`src/rtl/tawas_slice_sched_pkg.sv`:
```
// ============================================================================
//  tawas_sched_pkg
//  Shared slice-state encodings, error codes and helpers for the Tawas
//  per-slice load/store scheduler.
//  Revision: 1.0
// ============================================================================
`default_nettype none

package tawas_sched_pkg;

    typedef enum logic [1:0] {
        ST_RUN   = 2'd0,
        ST_LWAIT = 2'd1,
        ST_FENCE = 2'd2
    } slice_st_t;

    localparam logic [1:0] ERR_NONE = 2'd0;
    localparam logic [1:0] ERR_OVF  = 2'd1;
    localparam logic [1:0] ERR_UDF  = 2'd2;

    // Index of the lowest set bit (0 when none set).
    function automatic logic [1:0] lowest_idx(input logic [3:0] v);
        logic [1:0] idx;
        idx = 2'd0;
        for (int i = 3; i >= 0; i--) begin
            if (v[i]) idx = 2'(i);
        end
        return idx;
    endfunction

endpackage

`default_nettype wire

```
`src/rtl/tawas_slice_sched_if.sv`:
```
// ============================================================================
//  tawas_slice_sched_if
//  LS-issue / RCN-response / fetch-stall bundle of the slice scheduler.
//  Revision: 1.0
// ============================================================================
`default_nettype none

interface tawas_slice_sched_if #(
    parameter int CNT_W = 3
);
    logic               req_vld;
    logic [1:0]         req_slice;
    logic               req_load;
    logic               fence_vld;
    logic [1:0]         fence_slice;
    logic               rsp_vld;
    logic [1:0]         rsp_slice;
    logic [3:0]         rcn_stall;
    logic [4*CNT_W-1:0] outst_cnt;
    logic               err_vld;
    logic [1:0]         err_slice;
    logic               timeout;

    modport master (
        output req_vld, req_slice, req_load, fence_vld, fence_slice,
               rsp_vld, rsp_slice,
        input  rcn_stall, outst_cnt, err_vld, err_slice, timeout
    );

    modport slave (
        input  req_vld, req_slice, req_load, fence_vld, fence_slice,
               rsp_vld, rsp_slice,
        output rcn_stall, outst_cnt, err_vld, err_slice, timeout
    );
endinterface

`default_nettype wire

```
`src/rtl/tawas_slice_track.sv`:
```
// ============================================================================
//  tawas_slice_track
//  Outstanding-transaction counter and RUN/LWAIT/FENCE sequencer for one slice.
//  Revision: 1.0
// ============================================================================
`default_nettype none

module tawas_slice_track
    import tawas_sched_pkg::*;
#(
    parameter int MAX_OUTST = 3,
    parameter int CNT_W     = 3
`ifdef TAWAS_SCHED_TIMEOUT_EN
    ,
    parameter int TIMEOUT   = 1023
`endif
) (
    input  wire logic             clk,
    input  wire logic             rst,
    input  wire logic             req,
    input  wire logic             load,
    input  wire logic             rsp,
    input  wire logic             fence,
`ifdef TAWAS_SCHED_TIMEOUT_EN
    input  wire logic             exp_grant,
    output logic                  exp_req,
`endif
    output logic                  stall,
    output logic [CNT_W-1:0]      cnt,
    output logic                  ovf,
    output logic                  udf
);

    localparam logic [CNT_W-1:0] c_max = CNT_W'(MAX_OUTST);

    logic [CNT_W-1:0] r_cnt;
    logic [CNT_W-1:0] r_pos;
    slice_st_t        r_st;

    logic             w_req_acc;
    logic             w_rsp_acc;
    logic [CNT_W-1:0] w_cnt_nxt;

    assign ovf       = req && (r_cnt == c_max) && !rsp;
    assign udf       = rsp && (r_cnt == '0);
    assign w_req_acc = req && !ovf;
    assign w_rsp_acc = rsp && !udf;

    always_comb begin
        w_cnt_nxt = r_cnt;
        case ({w_req_acc, w_rsp_acc})
            2'b10:   w_cnt_nxt = r_cnt + 1'b1;
            2'b01:   w_cnt_nxt = r_cnt - 1'b1;
            default: w_cnt_nxt = r_cnt;
        endcase
    end

    always_ff @(posedge clk or posedge rst) begin
        if (rst) begin
            r_cnt <= '0;
            r_pos <= '0;
            r_st  <= ST_RUN;
        end else
`ifdef TAWAS_SCHED_TIMEOUT_EN
        if (exp_grant) begin
            r_cnt <= '0;
            r_pos <= '0;
            r_st  <= ST_RUN;
        end else
`endif
        begin
            r_cnt <= w_cnt_nxt;
            case (r_st)
                ST_RUN: begin
                    // A same-cycle response retires one older entry ahead of the load.
                    if (w_req_acc && load) begin
                        r_st  <= ST_LWAIT;
                        r_pos <= r_cnt - CNT_W'(w_rsp_acc);
                    end else if (fence && !(req && load) && (w_cnt_nxt != '0)) begin
                        r_st  <= ST_FENCE;
                    end
                end
                ST_LWAIT: begin
                    if (w_rsp_acc) begin
                        if (r_pos == '0) r_st <= ST_RUN;
                        else             r_pos <= r_pos - 1'b1;
                    end
                end
                ST_FENCE: begin
                    if (w_cnt_nxt == '0) r_st <= ST_RUN;
                end
                default: r_st <= ST_RUN;
            endcase
        end
    end

`ifdef TAWAS_SCHED_TIMEOUT_EN
    localparam int             WD_W     = (TIMEOUT > 1) ? $clog2(TIMEOUT) : 1;
    localparam logic [WD_W-1:0] c_wd_lim = WD_W'(TIMEOUT - 1);

    logic [WD_W-1:0] r_wd;

    // Saturates one short of TIMEOUT so recovery lands on the TIMEOUT-th edge.
    always_ff @(posedge clk or posedge rst) begin
        if (rst) begin
            r_wd <= '0;
        end else if (exp_grant || (r_st == ST_RUN)) begin
            r_wd <= '0;
        end else if (r_wd != c_wd_lim) begin
            r_wd <= r_wd + 1'b1;
        end
    end

    assign exp_req = (r_st != ST_RUN) && (r_wd == c_wd_lim);
`endif

    assign stall = (r_st != ST_RUN) || (r_cnt == c_max);
    assign cnt   = r_cnt;

endmodule

`default_nettype wire

```
`src/rtl/tawas_slice_sched.sv`:
```
// ============================================================================
//  tawas_slice_sched
//  Four-slice RCN load/store sequencer driving the fetch stall vector.
//  Optional watchdog recovery: define TAWAS_SCHED_TIMEOUT_EN.
//  Revision: 1.0
// ============================================================================
`default_nettype none

module tawas_slice_sched
    import tawas_sched_pkg::*;
#(
    parameter int MAX_OUTST = 3,
    parameter int CNT_W     = 3,
    parameter int TIMEOUT   = 1023
) (
    input  wire logic            clk,
    input  wire logic            rst,
    tawas_slice_sched_if.slave   bus
);

    if ((MAX_OUTST < 1) || (MAX_OUTST > 7) || (MAX_OUTST >= (1 << CNT_W)) ||
        (TIMEOUT < 1)) begin : g_bad_param
        $error("tawas_slice_sched: illegal MAX_OUTST/CNT_W/TIMEOUT");
    end

    logic [3:0]         w_req;
    logic [3:0]         w_rsp;
    logic [3:0]         w_fence;
    logic [3:0]         w_stall;
    logic [3:0]         w_ovf;
    logic [3:0]         w_udf;
    logic [4*CNT_W-1:0] w_cnt_flat;
    logic [1:0]         w_err_code;

    logic               r_err_vld;
    logic [1:0]         r_err_slice;

`ifdef TAWAS_SCHED_TIMEOUT_EN
    logic [3:0]         w_exp_req;
    logic [3:0]         w_exp_gnt;
    logic               r_timeout;

    // Lowest requesting slice recovers now; the rest hold and go next cycle.
    assign w_exp_gnt = w_exp_req & (~w_exp_req + 4'd1);
`endif

    for (genvar gi = 0; gi < 4; gi++) begin : g_slice
        assign w_req[gi]   = bus.req_vld   && (bus.req_slice   == 2'(gi));
        assign w_rsp[gi]   = bus.rsp_vld   && (bus.rsp_slice   == 2'(gi));
        assign w_fence[gi] = bus.fence_vld && (bus.fence_slice == 2'(gi));

        tawas_slice_track #(
            .MAX_OUTST (MAX_OUTST),
            .CNT_W     (CNT_W)
`ifdef TAWAS_SCHED_TIMEOUT_EN
            ,
            .TIMEOUT   (TIMEOUT)
`endif
        ) u_track (
            .clk       (clk),
            .rst       (rst),
            .req       (w_req[gi]),
            .load      (bus.req_load),
            .rsp       (w_rsp[gi]),
            .fence     (w_fence[gi]),
`ifdef TAWAS_SCHED_TIMEOUT_EN
            .exp_grant (w_exp_gnt[gi]),
            .exp_req   (w_exp_req[gi]),
`endif
            .stall     (w_stall[gi]),
            .cnt       (w_cnt_flat[gi*CNT_W +: CNT_W]),
            .ovf       (w_ovf[gi]),
            .udf       (w_udf[gi])
        );
    end

    // Only one request and one response per cycle, so each error type names one slice.
    always_comb begin
        w_err_code = ERR_NONE;
        if (|w_ovf)      w_err_code = ERR_OVF;
        else if (|w_udf) w_err_code = ERR_UDF;
    end

    always_ff @(posedge clk or posedge rst) begin
        if (rst) begin
            r_err_vld   <= 1'b0;
            r_err_slice <= 2'd0;
`ifdef TAWAS_SCHED_TIMEOUT_EN
            r_timeout   <= 1'b0;
`endif
        end else begin
            r_err_vld <= (w_err_code != ERR_NONE);
            case (w_err_code)
                ERR_OVF: r_err_slice <= bus.req_slice;
                ERR_UDF: r_err_slice <= bus.rsp_slice;
                default: begin
`ifdef TAWAS_SCHED_TIMEOUT_EN
                    if (|w_exp_req) r_err_slice <= lowest_idx(w_exp_req);
`endif
                end
            endcase
`ifdef TAWAS_SCHED_TIMEOUT_EN
            r_timeout <= |w_exp_req;
`endif
        end
    end

    assign bus.rcn_stall = w_stall;
    assign bus.outst_cnt = w_cnt_flat;
    assign bus.err_vld   = r_err_vld;
    assign bus.err_slice = r_err_slice;
`ifdef TAWAS_SCHED_TIMEOUT_EN
    assign bus.timeout   = r_timeout;
`else
    assign bus.timeout   = 1'b0;
`endif

endmodule

`default_nettype wire

```
`src/flat_wrapper.sv`:
```
// flat-port wrapper written by rule: the top's interface ports become plain ports
module tawas_slice_sched_flat import tawas_sched_pkg::*;
#(
    parameter int MAX_OUTST = 3,
    parameter int CNT_W     = 3,
    parameter int TIMEOUT   = 1023
)
  (clk, rst, bus_req_vld, bus_req_slice, bus_req_load, bus_fence_vld, bus_fence_slice, bus_rsp_vld, bus_rsp_slice, bus_rcn_stall, bus_outst_cnt, bus_err_vld, bus_err_slice, bus_timeout);
  tawas_slice_sched_if #(.CNT_W(CNT_W)) bus_i ();
  input  wire logic clk;
  input  wire logic rst;
  input wire logic [$bits(bus_i.req_vld)-1:0] bus_req_vld;
  input wire logic [$bits(bus_i.req_slice)-1:0] bus_req_slice;
  input wire logic [$bits(bus_i.req_load)-1:0] bus_req_load;
  input wire logic [$bits(bus_i.fence_vld)-1:0] bus_fence_vld;
  input wire logic [$bits(bus_i.fence_slice)-1:0] bus_fence_slice;
  input wire logic [$bits(bus_i.rsp_vld)-1:0] bus_rsp_vld;
  input wire logic [$bits(bus_i.rsp_slice)-1:0] bus_rsp_slice;
  output wire logic [$bits(bus_i.rcn_stall)-1:0] bus_rcn_stall;
  output wire logic [$bits(bus_i.outst_cnt)-1:0] bus_outst_cnt;
  output wire logic [$bits(bus_i.err_vld)-1:0] bus_err_vld;
  output wire logic [$bits(bus_i.err_slice)-1:0] bus_err_slice;
  output wire logic [$bits(bus_i.timeout)-1:0] bus_timeout;
  assign bus_i.req_vld = bus_req_vld;
  assign bus_i.req_slice = bus_req_slice;
  assign bus_i.req_load = bus_req_load;
  assign bus_i.fence_vld = bus_fence_vld;
  assign bus_i.fence_slice = bus_fence_slice;
  assign bus_i.rsp_vld = bus_rsp_vld;
  assign bus_i.rsp_slice = bus_rsp_slice;
  assign bus_rcn_stall = bus_i.rcn_stall;
  assign bus_outst_cnt = bus_i.outst_cnt;
  assign bus_err_vld = bus_i.err_vld;
  assign bus_err_slice = bus_i.err_slice;
  assign bus_timeout = bus_i.timeout;
  tawas_slice_sched #(.MAX_OUTST(MAX_OUTST), .CNT_W(CNT_W), .TIMEOUT(TIMEOUT)) u_core (.clk(clk), .rst(rst), .bus(bus_i));
endmodule
```
`config.mk`:
```
export PLATFORM = ihp-sg13g2
export DESIGN_NAME = tawas_slice_sched_flat
export DESIGN_NICKNAME = d
export VERILOG_FILES = /design/src/rtl/tawas_slice_sched_pkg.sv /design/src/rtl/tawas_slice_sched_if.sv /design/src/rtl/tawas_slice_track.sv /design/src/rtl/tawas_slice_sched.sv /design/src/flat_wrapper.sv
export SDC_FILE = /design/constraint.sdc
export NUM_CORES = 1
export LEC_CHECK = 0
export ABC_AREA = 1
export BUFFER_PORTS_ARGS = -buffer_cell sg13g2_buf_2
export CAP_MARGIN = 25
export CORE_UTILIZATION = 50
export CTS_CLUSTER_DIAMETER = 30
export DETAILED_ROUTE_END_ITERATION = 12
export PLACE_DENSITY_LB_ADDON = 0.3
export SLEW_MARGIN = 20
export SYNTH_ARGS = -nofsm -noshare
export SYNTH_HDL_FRONTEND = slang
export SYNTH_HIERARCHICAL = 1
export SYNTH_SLANG_ARGS = --single-unit
export TNS_END_PERCENT = 20
```
`constraint.sdc`:
```
create_clock -name clk -period 1.7 [get_ports clk]
set_clock_uncertainty 0.1 [all_clocks]
set_input_delay 0.085 -clock clk [delete_from_list [all_inputs] [get_ports clk]]
set_output_delay 0.085 -clock clk [all_outputs]
set_load 0.1 [all_outputs]
```
==> results of run 1 <==
[registers in the layout (all words and copies together) (netlist names)]
name and flops:
u_core/g_slice.u_track/r_st 8, u_core/g_slice.u_track/cnt 12, u_core/bus.err_slice 2, u_core/bus.err_vld 1, u_core/g_slice.u_track/r_pos 12
[repair_timing]
item                                    in CTS  in global routing
endpoints found under the setup margin       0                  4
resized for setup                            0                 10
setup buffers                                0                  1
endpoints found under the hold margin        2                  0
hold buffers                                 4                  0
[worst max-delay path by stage]
| stage | to | slack [ns] | depth (start not counted) |
|---|---|---|---|
| 3_3_place_gp | u_core/g_slice[1].u_track/r_st[1]$_DFFE_PP0P_ | 0.12 | 13 |
| 3_5_place_dp | u_core/g_slice[3].u_track/r_st[1]$_DFFE_PP0P_ | 0.06 | 13 |
| 2_1_floorplan | u_core/g_slice[1].u_track/r_st[1]$_DFFE_PP0P_ | 0.18 | 10 |
| 6_report | u_core/bus.err_slice[1]$_DFFE_PP0P_ | 0.07 | 14 |
| 4_1_cts | u_core/bus.err_slice[1]$_DFFE_PP0P_ | 0.02 | 14 |
| 5_1_grt | u_core/bus.err_slice[1]$_DFFE_PP0P_ | -0.005 | 14 |
[worst max-delay path: cells and delay by family]
kind	cells	cell delay (ns)
and+or+nand+nor	7	0.48
buffers and inverters	7	1.08
[synth_stat cells, drive strengths merged]
cell type / instances
nand2b: 4
buf: 1
o21ai: 27
nor2b: 8
and2: 8
a221oi: 1
nor2: 38
dfrbpq: 35
nand4: 4
a21o: 4
nand3: 28
nor3: 16
or2: 4
tielo: 1
nand2: 87
a21oi: 39
inv: 98
[logic make-up after synthesis]
logic type / after synthesis
DFF: 35
buffers and inverters: 99
and+or+nand+nor: 197
other: 1
AOI/OAI and AO/OA: 71
[cells in the final DEF, fill, tap and decap left out, types with 3 or more instances in the layout]
master,Yosys,layout
a21oi_1,30,30
nand3_1,28,28
buf_1,1,8
nand2_1,75,74
a21oi_2,9,9
buf_2,0,30
and2_1,8,8
nand2_2,12,13
nor3_1,15,11
inv_4,4,4
dlygate4sd3_1,0,4
nand4_1,4,4
o21ai_1,27,27
nor3_2,1,5
dfrbpq_1,35,35
inv_1,86,87
nor2b_1,4,4
nor2b_2,4,4
nor2_2,9,10
nand2b_1,3,3
nor2_1,29,28
buf_4,0,9
inv_2,8,12
or2_1,4,4
a21o_1,4,4
[power breakdown]
part	switching [mW]	internal, mW
logic	1.55	0.585
clock network	0.214	0.203
registers	0.214	1.59
[metal layers]
metal,global-route usage (%),share of wire [%]
Metal2,19.0,54
Metal3,11.1,43
Metal4,0,3.5
Metal5,0,0
[cell type report]
class                           instances  share of cell area, %
Inverter                               98                   10.9
Clock buffer                            9                   2.48
Tie cell                                1                  0.138
Clock inverter                          5                  0.516
Multi-Input combinational cell        268                   45.9
Sequential cell                        35                   32.5
Timing Repair Buffer                   42                   7.50
==> run_results.csv, run 1 <==
group,metric,value,unit
timing,fin_ws,0.0729,ns
routing,routedWlPerCell,19.6,µm
die,die_x,132,µm
yosys,synth_mux_area_share,0,%
worst_setup_path,crit_path_max_fanout,4,
timing,min_period,1.63,ns
die,die_h,132,µm
routing,drtPass1Iterations,4,
grt,antenna_found_initial,0,
placed_design,dpl_cell_area,5000,µm²
routing,num_vias,2607,
routing,drc,0,
die,start_util,51.4,%
worst_setup_path,cp-end-kind,"flip-flop",
routing,avgViaCountPerCell,5.69,
grt,grt_pass1_vias,2592,
power,peakVddDrop,0.00693,V
min_path,hp-class,"input port to asynchronous set/reset pin",
worst_setup_path,start_kind,"input port",
timing,tightestPinTransition,0.301,ns
yosys,ys.warnings.count,8,
yosys,synth_top_cells_by_area,"dfrbpq_1 (37%), nand2_1 (12%), inv_1 (10%)",
cts,cts-root-buf,"buf_4",
layout,drive_above_1_share,21.2,%
yosys,synth_top_cell_area_share,36.6,%
placed_design,io_buffers,30,
worst_setup_path,crit_chain,"dlygate4sd3_1 -> buf_2 -> inv_1 -> nor3_2 -> inv_2 -> nor2_2 -> nand2_2 -> inv_1 -> inv_1 -> nand2_1 -> nor2_1 -> nand3_1 -> nand3_1 -> dlygate4sd3_1",
worst_setup_path,reg2reg_depth,10,
worst_setup_path,worstSetupPathType,"input port to flip-flop",
yosys,synth_xor_area_share,0,%
yosys,netlist_instances,403,
power,p_leak,259,nW
yosys,synth_seq_cells,35,
layout,fin_cells,458,
timing,fmax,615,MHz
routing,drt_iter0_markers,165,
yosys,synth_compound_area_share,15.2,%
worst_setup_path,cp_slowest_stage_delay,0.39,ns
layout,regArea,1710,µm²
worst_setup_path,reg2reg_slack,0.20,ns
routing,routed-wl-metal4,316,µm
layout,multi_input_area,2420,µm²
timing,setup_viol,0,
cts,numCtsBuffers,9,
placed_design,place.gp.congestion,0.484,
worst_setup_path,path_common_cell,"inv_1",
layout,num_antenna_cells,0,
die,die_area,17400,µm²
yosys,netlist_area,4680,µm²
timing,period_share,95.7,%
yosys,ys_seq_area_share,36.6,%
cts,cts_tree,"built",
yosys,syn_avg_cell_area,11.6,µm²
routing,ant_nets,0,
job,maxCapViolCount,0,
die,core-area,9120,µm²
yosys,synth_comb_area_leader,"simple AND/OR/NAND/NOR gates",
timing,finalHoldViolations,0,
power,totalPowerFinal,4.36,mW
status,status,"finished clean",
placed_design,preCtsSetupSlack,0.0632,ns
layout,fin_area,5270,µm²
routing,drt_wl_total,8980,µm
worst_setup_path,startpoint,"bus_req_slice[0]",
die,rows,25,
yosys,synth_cell_type_count,25,
grt,grt_usage,7.28,%
layout,fin_nets,467,
cts,path_clk_slew,0.05,ns
yosys,yosysTopAreaCell,"dfrbpq_1",
timing,max_slew_margin,88.0,%
cts,h-tree-depth,3,
timing,setup_tns,0,ns
worst_setup_path,r2r_end,"u_core/bus.err_slice[1]$_DFFE_PP0P_",
cts,clk_path_buf_depth,2,
worst_setup_path,slowest_stage,"dlygate4sd3_1",
routing,dr_wl_metal3,3840,µm
yosys,synthSimpleGateAreaFrac,35.7,%
die,boundaryPins,32,
timing,drv_slew,0,
timing,drv_fanout,0,
yosys,syn_nets,415,
layout,syn2layout_area_growth,12.6,%
cts,clock_latency,0.23,ns
placed_design,place_inst,439,
routing,wl_metal2,4820,µm
cts,cts.sinks,35,
worst_setup_path,cp.required,1.71,ns
grt,grt-ovfl-total,0,
worst_setup_path,worst_ep_arrival_time,1.64,ns
die,tap-cell-count,0,
layout,fillCellCount,545,
worst_setup_path,reg2reg_from,"u_core/g_slice[1].u_track/cnt[0]$_DFF_PP0_",
grt,grt_max_degree,9,
grt,grt_pass1_wl,14500,µm
power,power-per-cell-area,826,nW/µm²
placed_design,dp_hpwl,7120,µm
timing,fin_worst_hold_slack,0.0571,ns
layout,utilization,57.8,%
No activity file was read; power rests on OpenSTA's default activity.
==> run 2, diff against run 1 <==
ABC_AREA = 0   (was 1)
clock period = 2 ns   (was 1.7 ns; I/O delays follow)
==> run 2 against run 1 <==
Effect of this change:
- register-to-register slack better by 0.53 ns
- routed wire length is 8.9% lower
- non-clock buffer count is 3 higher
- global-route usage is 0.41 points lower
- sequential power is 23% lower
- clock power is 18% lower
- core utilization is 0.14 points lower
- flip-flop and latch count stayed put
- combinational power is 53% lower
- sequential share of layout area is 2.3 points higher
- hold slack worse by 0.033 ns
- highest routed layer is now Metal5
==> run_results.csv, run 2 <==
group,metric,value,unit
status,status,"finished clean",
power,peakVddDrop,0.00371,V
yosys,synth_seq_cells,35,
yosys,syn_avg_cell_area,14.3,µm²
routing,num_vias,2293,
layout,num_antenna_cells,0,
yosys,synth_top_cell_area_share,38.2,%
yosys,netlist_top_cells_count,"nor2_1 (36), dfrbpq_1 (35), o21ai_1 (31)",
yosys,synth_cell_type_count,33,
layout,fin_nets,372,
layout,syn2layout_area_growth,9.79,%
yosys,syn_nets,326,
timing,setup_tns,0,ns
worst_setup_path,cp.buffers_inverters,3,
timing,finalHoldViolations,0,
worst_setup_path,cp_top_family,"simple AND/OR/NAND/NOR gates",
grt,grt_pass1_vias,2317,
worst_setup_path,cp_slowest_stage_delay,0.35,ns
worst_setup_path,path_common_cell,"nand2_1",
cts,ctsHoldBuffers,2,
power,totalPowerFinal,2.74,mW
timing,setup_viol,0,
yosys,yosysTopAreaCell,"dfrbpq_1",
grt,grt_pass1_wl,13400,µm
timing,period_share,74.2,%
job,maxCapViolCount,0,
die,boundaryPins,32,
yosys,netlist_area,4490,µm²
die,rows,24,
die,core-area,8530,µm²
die,die_h,130,µm
worst_setup_path,slowest_stage,"dlygate4sd3_1",
timing,tightestPinTransition,0.349,ns
cts,cts_resized,0,
yosys,ys.warnings.count,8,
yosys,netlist_instances,314,
layout,final_common_cell,"nor2_1",
timing,fmax,674,MHz
die,start_util,52.6,%
routing,avgViaCountPerCell,6.32,
die,die_area,16800,µm²
layout,utilization,57.7,%
timing,drv_slew,0,
die,die_x,130,µm
worst_setup_path,start_kind,"input port",
cts,cts_tree,"built",
worst_setup_path,reg2reg_slack,0.73,ns
cts,cts-root-buf,"buf_4",
worst_setup_path,worst_ep_arrival_time,1.49,ns
grt,grt_max_degree,9,
die,tap-cell-count,0,
placed_design,io_buffers,30,
placed_design,place.gp.congestion,0.501,
min_path,hp-class,"input port to flip-flop",
yosys,synth_top_cells_by_area,"dfrbpq_1 (38%), o21ai_1 (6.3%), nor2_1 (5.8%)",
timing,max_slew_margin,86.1,%
routing,drc,0,
worst_setup_path,worstSetupPathType,"input port to flip-flop",
routing,drt_iter0_markers,187,
grt,grt-ovfl-total,0,
cts,cts.sinks,35,
placed_design,dp_hpwl,6450,µm
yosys,yosysMostFrequentCell,"nor2_1",
power,power-per-cell-area,557,nW/µm²
yosys,ys_seq_area_share,38.2,%
routing,drt_wl_total,8170,µm
worst_setup_path,crit_chain,"dlygate4sd3_1 -> buf_2 -> inv_1 -> nor3_1 -> nand2_1 -> nor2b_2 -> nand2_1 -> nor4_1 -> a21oi_1",
cts,h-tree-depth,3,
cts,cts_post_setup_buffers_inserted,0,
cts,numCtsBuffers,9,
yosys,synth-main-ff-cell,"dfrbpq_1",
worst_setup_path,crit_path_max_fanout,6,
timing,drv_fanout,0,
timing,rsz0062_at_grt,"no",
worst_setup_path,cp.required,2.01,ns
layout,layout_common_cells,"nor2_1 (36), dfrbpq_1 (35), o21ai_1 (31)",
grt,grt_usage,6.87,%
routing,routedWlPerCell,22.5,µm
layout,drive_above_1_share,16.8,%
cts,clk_path_buf_depth,2,
routing,ant_nets,0,
timing,min_period,1.48,ns
power,p_leak,243,nW
routing,drtPass1Iterations,4,
grt,antenna_found_initial,0,
cts,path_clk_slew,0.04,ns
worst_setup_path,cp-end-kind,"flip-flop",
cts,clock_latency,0.23,ns
-- run 2: cell types whose count changed after synthesis, sizes merged, moves of 6 or more --
| cell | change |
|---|---|
| inv | -79 |
| nand2 | -69 |
| nand3 | -23 |
| nor2b | +22 |
| nor4 | +21 |
| a21oi | -18 |
| nand2b | +17 |
| buf | +9 |
| mux2 | +9 |
| nor3 | -9 |
| and3 | +7 |
| a22oi | +6 |
-- run 2: through the flow --
stage                     setup WS (ns)  instance area, µm²  instances  hold WS (ns)
after floorplan                   0.341                4490        314         0.131
after global placement            0.482                4730        347         0.183
after detailed placement          0.424                4730        347         0.183
after CTS                         0.562                4920        363        0.0136
after global routing              0.415                4920        363        0.0267
final                             0.516                4920        363        0.0240
-- run 2: power by group --
part           total [mW]  internal (mW)  switching, mW
combinational        1.01          0.356          0.653
clock               0.342          0.172          0.170
sequential           1.39           1.24          0.150
total                2.74           1.77          0.973
-- run 2: final cells by class --
class	instances	area, µm²
Clock buffer	9	131
Timing Repair Buffer	45	399
Sequential cell	35	1710
Fill cell	500	3610
Tie cell	1	7.26
Clock inverter	5	27.2
Multi-Input combinational cell	249	2540
Inverter	19	103
-- run 2: worst paths after layout --
path / from / end / cells past startpoint
max reg2reg: u_core/g_slice[3].u_track/cnt[2]$_DFF_PP0_ / u_core/bus.err_slice[1]$_DFFE_PP0P_ / 5
max: bus_req_slice[1] / u_core/g_slice[2].u_track/r_pos[0]$_DFFE_PP0P_ / 9
min in group asynchronous: rst / u_core/bus.err_slice[0]$_DFFE_PP0P_ / 2
min: bus_fence_slice[0] / u_core/g_slice[0].u_track/r_st[1]$_DFFE_PP0P_ / 4
min reg2reg: u_core/g_slice[2].u_track/r_st[0]$_DFFE_PP0P_ / u_core/g_slice[2].u_track/r_st[1]$_DFFE_PP0P_ / 1
max in group asynchronous: rst / u_core/g_slice[1].u_track/r_pos[1]$_DFFE_PP0P_ / 2
-- run 2: routing by layer --
| layer | global-route usage (%) | wire (µm) | share of wire [%] |
|---|---|---|---|
| Metal2 | 17.8 | 4340 | 53 |
| Metal3 | 10.6 | 3510 | 43 |
| Metal4 | 0 | 308 | 3.8 |
| Metal5 | 0 | 19 | 0.23 |
-- run 2: kinds of logic (layout without fill, tap and decap cells) --
| family | after synthesis | count (layout) | share of synthesized area, % |
|---|---|---|---|
| and+or+nand+nor | 171 | 171 | 37.3 |
| AOI/OAI and AO/OA | 68 | 68 | 15.4 |
| muxes | 9 | 9 | 3.64 |
| DFF | 35 | 35 | 38.2 |
| buffers and inverters | 29 | 78 | 4.94 |
| xor gates and xnor gates | 1 | 1 | 0.324 |
| other | 1 | 1 | 0.162 |
-- run 2: worst register-to-register path, stage delays in order (launching register included) --
cell      delay (ns)
dfrbpq_1        0.26
buf_1           0.17
nor2_1          0.09
nor4_2          0.21
mux2_1          0.21
mux2_1          0.12
==> run 3, diff against run 2 <==
clock period = 1.5 ns   (was 2 ns; I/O delays follow)
==> run 3 against run 2 <==
Effect of this change:
- flip-flop and latch count stayed put
- sequential share of layout area fell by 0.40 points
- die area stayed put
- critical path depth unchanged
- register-to-register slack lost 0.47 ns
- via count increased by 1.6%
- global-route usage grew 0.22 points
- count of clock-buffer cells in the layout is 2 higher
- routed wire length up 3.6%
- combinational power up 37%
- clock power grew 41%
- critical path type unchanged
- largest cell class unchanged
==> run_results.csv, run 3 (same netlist as run 2, synthesis figures left out) <==
group,metric,value,unit
layout,drive_above_1_share,18.2,%
worst_setup_path,start_kind,"input port",
die,boundaryPins,32,
placed_design,place_inst,354,
power,power-per-cell-area,741,nW/µm²
power,p_seq_share,49.9,%
worst_setup_path,crit_chain,"dlygate4sd3_1 -> buf_2 -> inv_1 -> and3_1 -> nand2_1 -> nor2b_2 -> nand2_1 -> nor4_1 -> a21oi_1",
routing,drtPass1Iterations,4,
cts,cts_post_setup_buffers_inserted,0,
job,maxCapViolCount,0,
layout,num_antenna_cells,0,
cts,cts-root-buf,"buf_4",
worst_setup_path,crit_path_max_fanout,6,
timing,tightestPinTransition,0.262,ns
layout,syn2layout_area_growth,11.9,%
placed_design,io_buffers,30,
status,status,"finished clean",
power,p_leak,241,nW
timing,drv_slew,0,
timing,min_period,1.35,ns
timing,drv_fanout,0,
grt,grt_max_degree,9,
power,switching_share,35.6,%
worst_setup_path,r2r_end,"u_core/bus.err_slice[0]$_DFFE_PP0P_",
worst_setup_path,worstSetupPathType,"input port to flip-flop",
timing,finalHoldViolations,0,
power,power_switching,1.32,mW
power,peakVddDrop,0.00857,V
timing,fin_ws,0.145,ns
cts,cts_tree,"built",
worst_setup_path,slowest_stage,"dlygate4sd3_1",
layout,fin_cells,373,
layout,layout_common_cells,"nor2_1 (36), o21ai_1 (31), buf_2 (30)",
routing,num_vias,2330,
routing,drt_wl_total,8470,µm
worst_setup_path,cp_top_family,"simple AND/OR/NAND/NOR gates",
layout,final_common_cell,"nor2_1",
die,die_x,130,µm
power,p_comb_share,37.1,%
grt,grt_pass1_wl,13900,µm
cts,path_clk_slew,0.04,ns
timing,period_share,90.3,%
timing,rsz0062_at_grt,"no",
routing,drc,0,
min_path,worstHoldEndpoint,"u_core/g_slice[2].u_track/r_st[1]$_DFFE_PP0P_",
cts,numCtsBuffers,9,
cts,cts.sinks,35,
die,rows,24,
placed_design,dpl_cell_area,4800,µm²
grt,grt_usage,7.09,%
die,core-area,8530,µm²
worst_setup_path,reg2reg_slack,0.26,ns
worst_setup_path,reg2reg_from,"u_core/g_slice[1].u_track/cnt[0]$_DFF_PP0_",
power,clockPowerShare,13.0,%
worst_setup_path,cp_slowest_stage_delay,0.36,ns
timing,max_slew_margin,89.5,%
cts,clock_latency,0.23,ns
die,die_h,130,µm
grt,grt-ovfl-total,0,
routing,avgViaCountPerCell,6.25,
layout,fin_area,5020,µm²
layout,fin_nets,380,
routing,routedWlPerCell,22.7,µm
timing,setup_viol,0,
layout,fillCellCount,481,
min_path,min_path_cells,5,
worst_setup_path,cp.required,1.51,ns
cts,clk_path_buf_depth,2,
worst_setup_path,cp.buffers_inverters,3,
placed_design,preCtsSetupSlack,0.0859,ns
die,die_area,16800,µm²
timing,setup_tns,0,ns
cts,h-tree-depth,3,
cts,cts_resized,0,
worst_setup_path,reg2reg_depth,6,
grt,grt_pass1_vias,2380,
min_path,hp-start,"bus_fence_vld",
placed_design,dp_hpwl,6640,µm
worst_setup_path,path_common_cell,"nand2_1",
timing,fin_worst_hold_slack,0.0328,ns
power,p_int,2.39,mW
grt,antenna_found_initial,0,
min_path,hp-class,"input port to flip-flop",
routing,drt_iter0_markers,135,
routing,ant_nets,0,
placed_design,place.gp.congestion,0.495,
die,start_util,52.6,%
worst_setup_path,cp-end-kind,"flip-flop",
die,tap-cell-count,0,
worst_setup_path,worst_ep_arrival_time,1.36,ns
timing,fmax,738,MHz
[run 3: cell count changes in the layout (fill, tap and decap cells not counted)]
cell           delta
buf_1             +9
dfrbpq_2          +7
dfrbpq_1          -7
dlygate4sd3_1     +1
[run 3: cell type report]
cell class	instances	area, µm²	area share [%]
repair buffers	53	466	9.29
clock buffers	11	145	2.89
tie cells	1	7.26	0.145
flip-flops and latches	35	1730	34.4
clock inverters	5	27.2	0.542
multi-input cells	249	2540	50.7
inverters	19	103	2.06
[run 3: repair_timing]
item | CTS | global route
endpoints found under the setup margin | 0 | 0
hold endpoints to repair | 3 | 0
hold buffers | 3 | 0
[run 3: how the worst max path moves through the flow]
stage / from / endpoint / slack, ns / depth (start not counted)
after floorplan: u_core/g_slice[2].u_track/cnt[2]$_DFF_PP0_ / bus_rcn_stall[2] / -0.06 / 2
after global placement: bus_rsp_vld / u_core/g_slice[0].u_track/r_pos[1]$_DFFE_PP0P_ / 0.12 / 8
after detailed placement: bus_rsp_vld / u_core/g_slice[0].u_track/r_pos[1]$_DFFE_PP0P_ / 0.09 / 8
after CTS: bus_req_slice[1] / u_core/g_slice[1].u_track/r_pos[0]$_DFFE_PP0P_ / 0.17 / 9
after global routing: bus_req_slice[1] / u_core/g_slice[1].u_track/r_pos[0]$_DFFE_PP0P_ / 0.06 / 9
final: bus_req_slice[1] / u_core/g_slice[1].u_track/r_pos[0]$_DFFE_PP0P_ / 0.15 / 9
[run 3: layer usage]
metal   vias up  GRT usage, %  routed length [µm]
Metal2     1054          18.8                4480
Metal3       40          10.6                3740
Metal5        -             0                   6
Metal1     1234             -                   -
Metal4        2             0                 250
[run 3: per-stage QoR]
step | power, mW | util [%]
global route | 3.90 | 58.8
global placement | 3.22 | 56.2
CTS | 3.73 | 58.8
floorplan | 2.97 | -
detailed placement | 3.24 | 56.2
finish | 3.72 | 58.8
[run 3: power groups by stage]
stage | clock network (mW) | registers (mW) | logic [mW]
2_1_floorplan | 0 | 2.18 | 0.782
3_3_place_gp | 0 | 1.87 | 1.35
3_5_place_dp | 0 | 1.87 | 1.37
4_1_cts | 0.498 | 1.86 | 1.38
5_1_grt | 0.534 | 1.89 | 1.48
6_report | 0.483 | 1.86 | 1.38
[run 3: tightest hold or removal path, stage by stage]
cell	delay (ns)
buf_2	0.07
nand2_1	0.03
nor2_1	0.05
a21oi_1	0.07
nor4_1	0.04
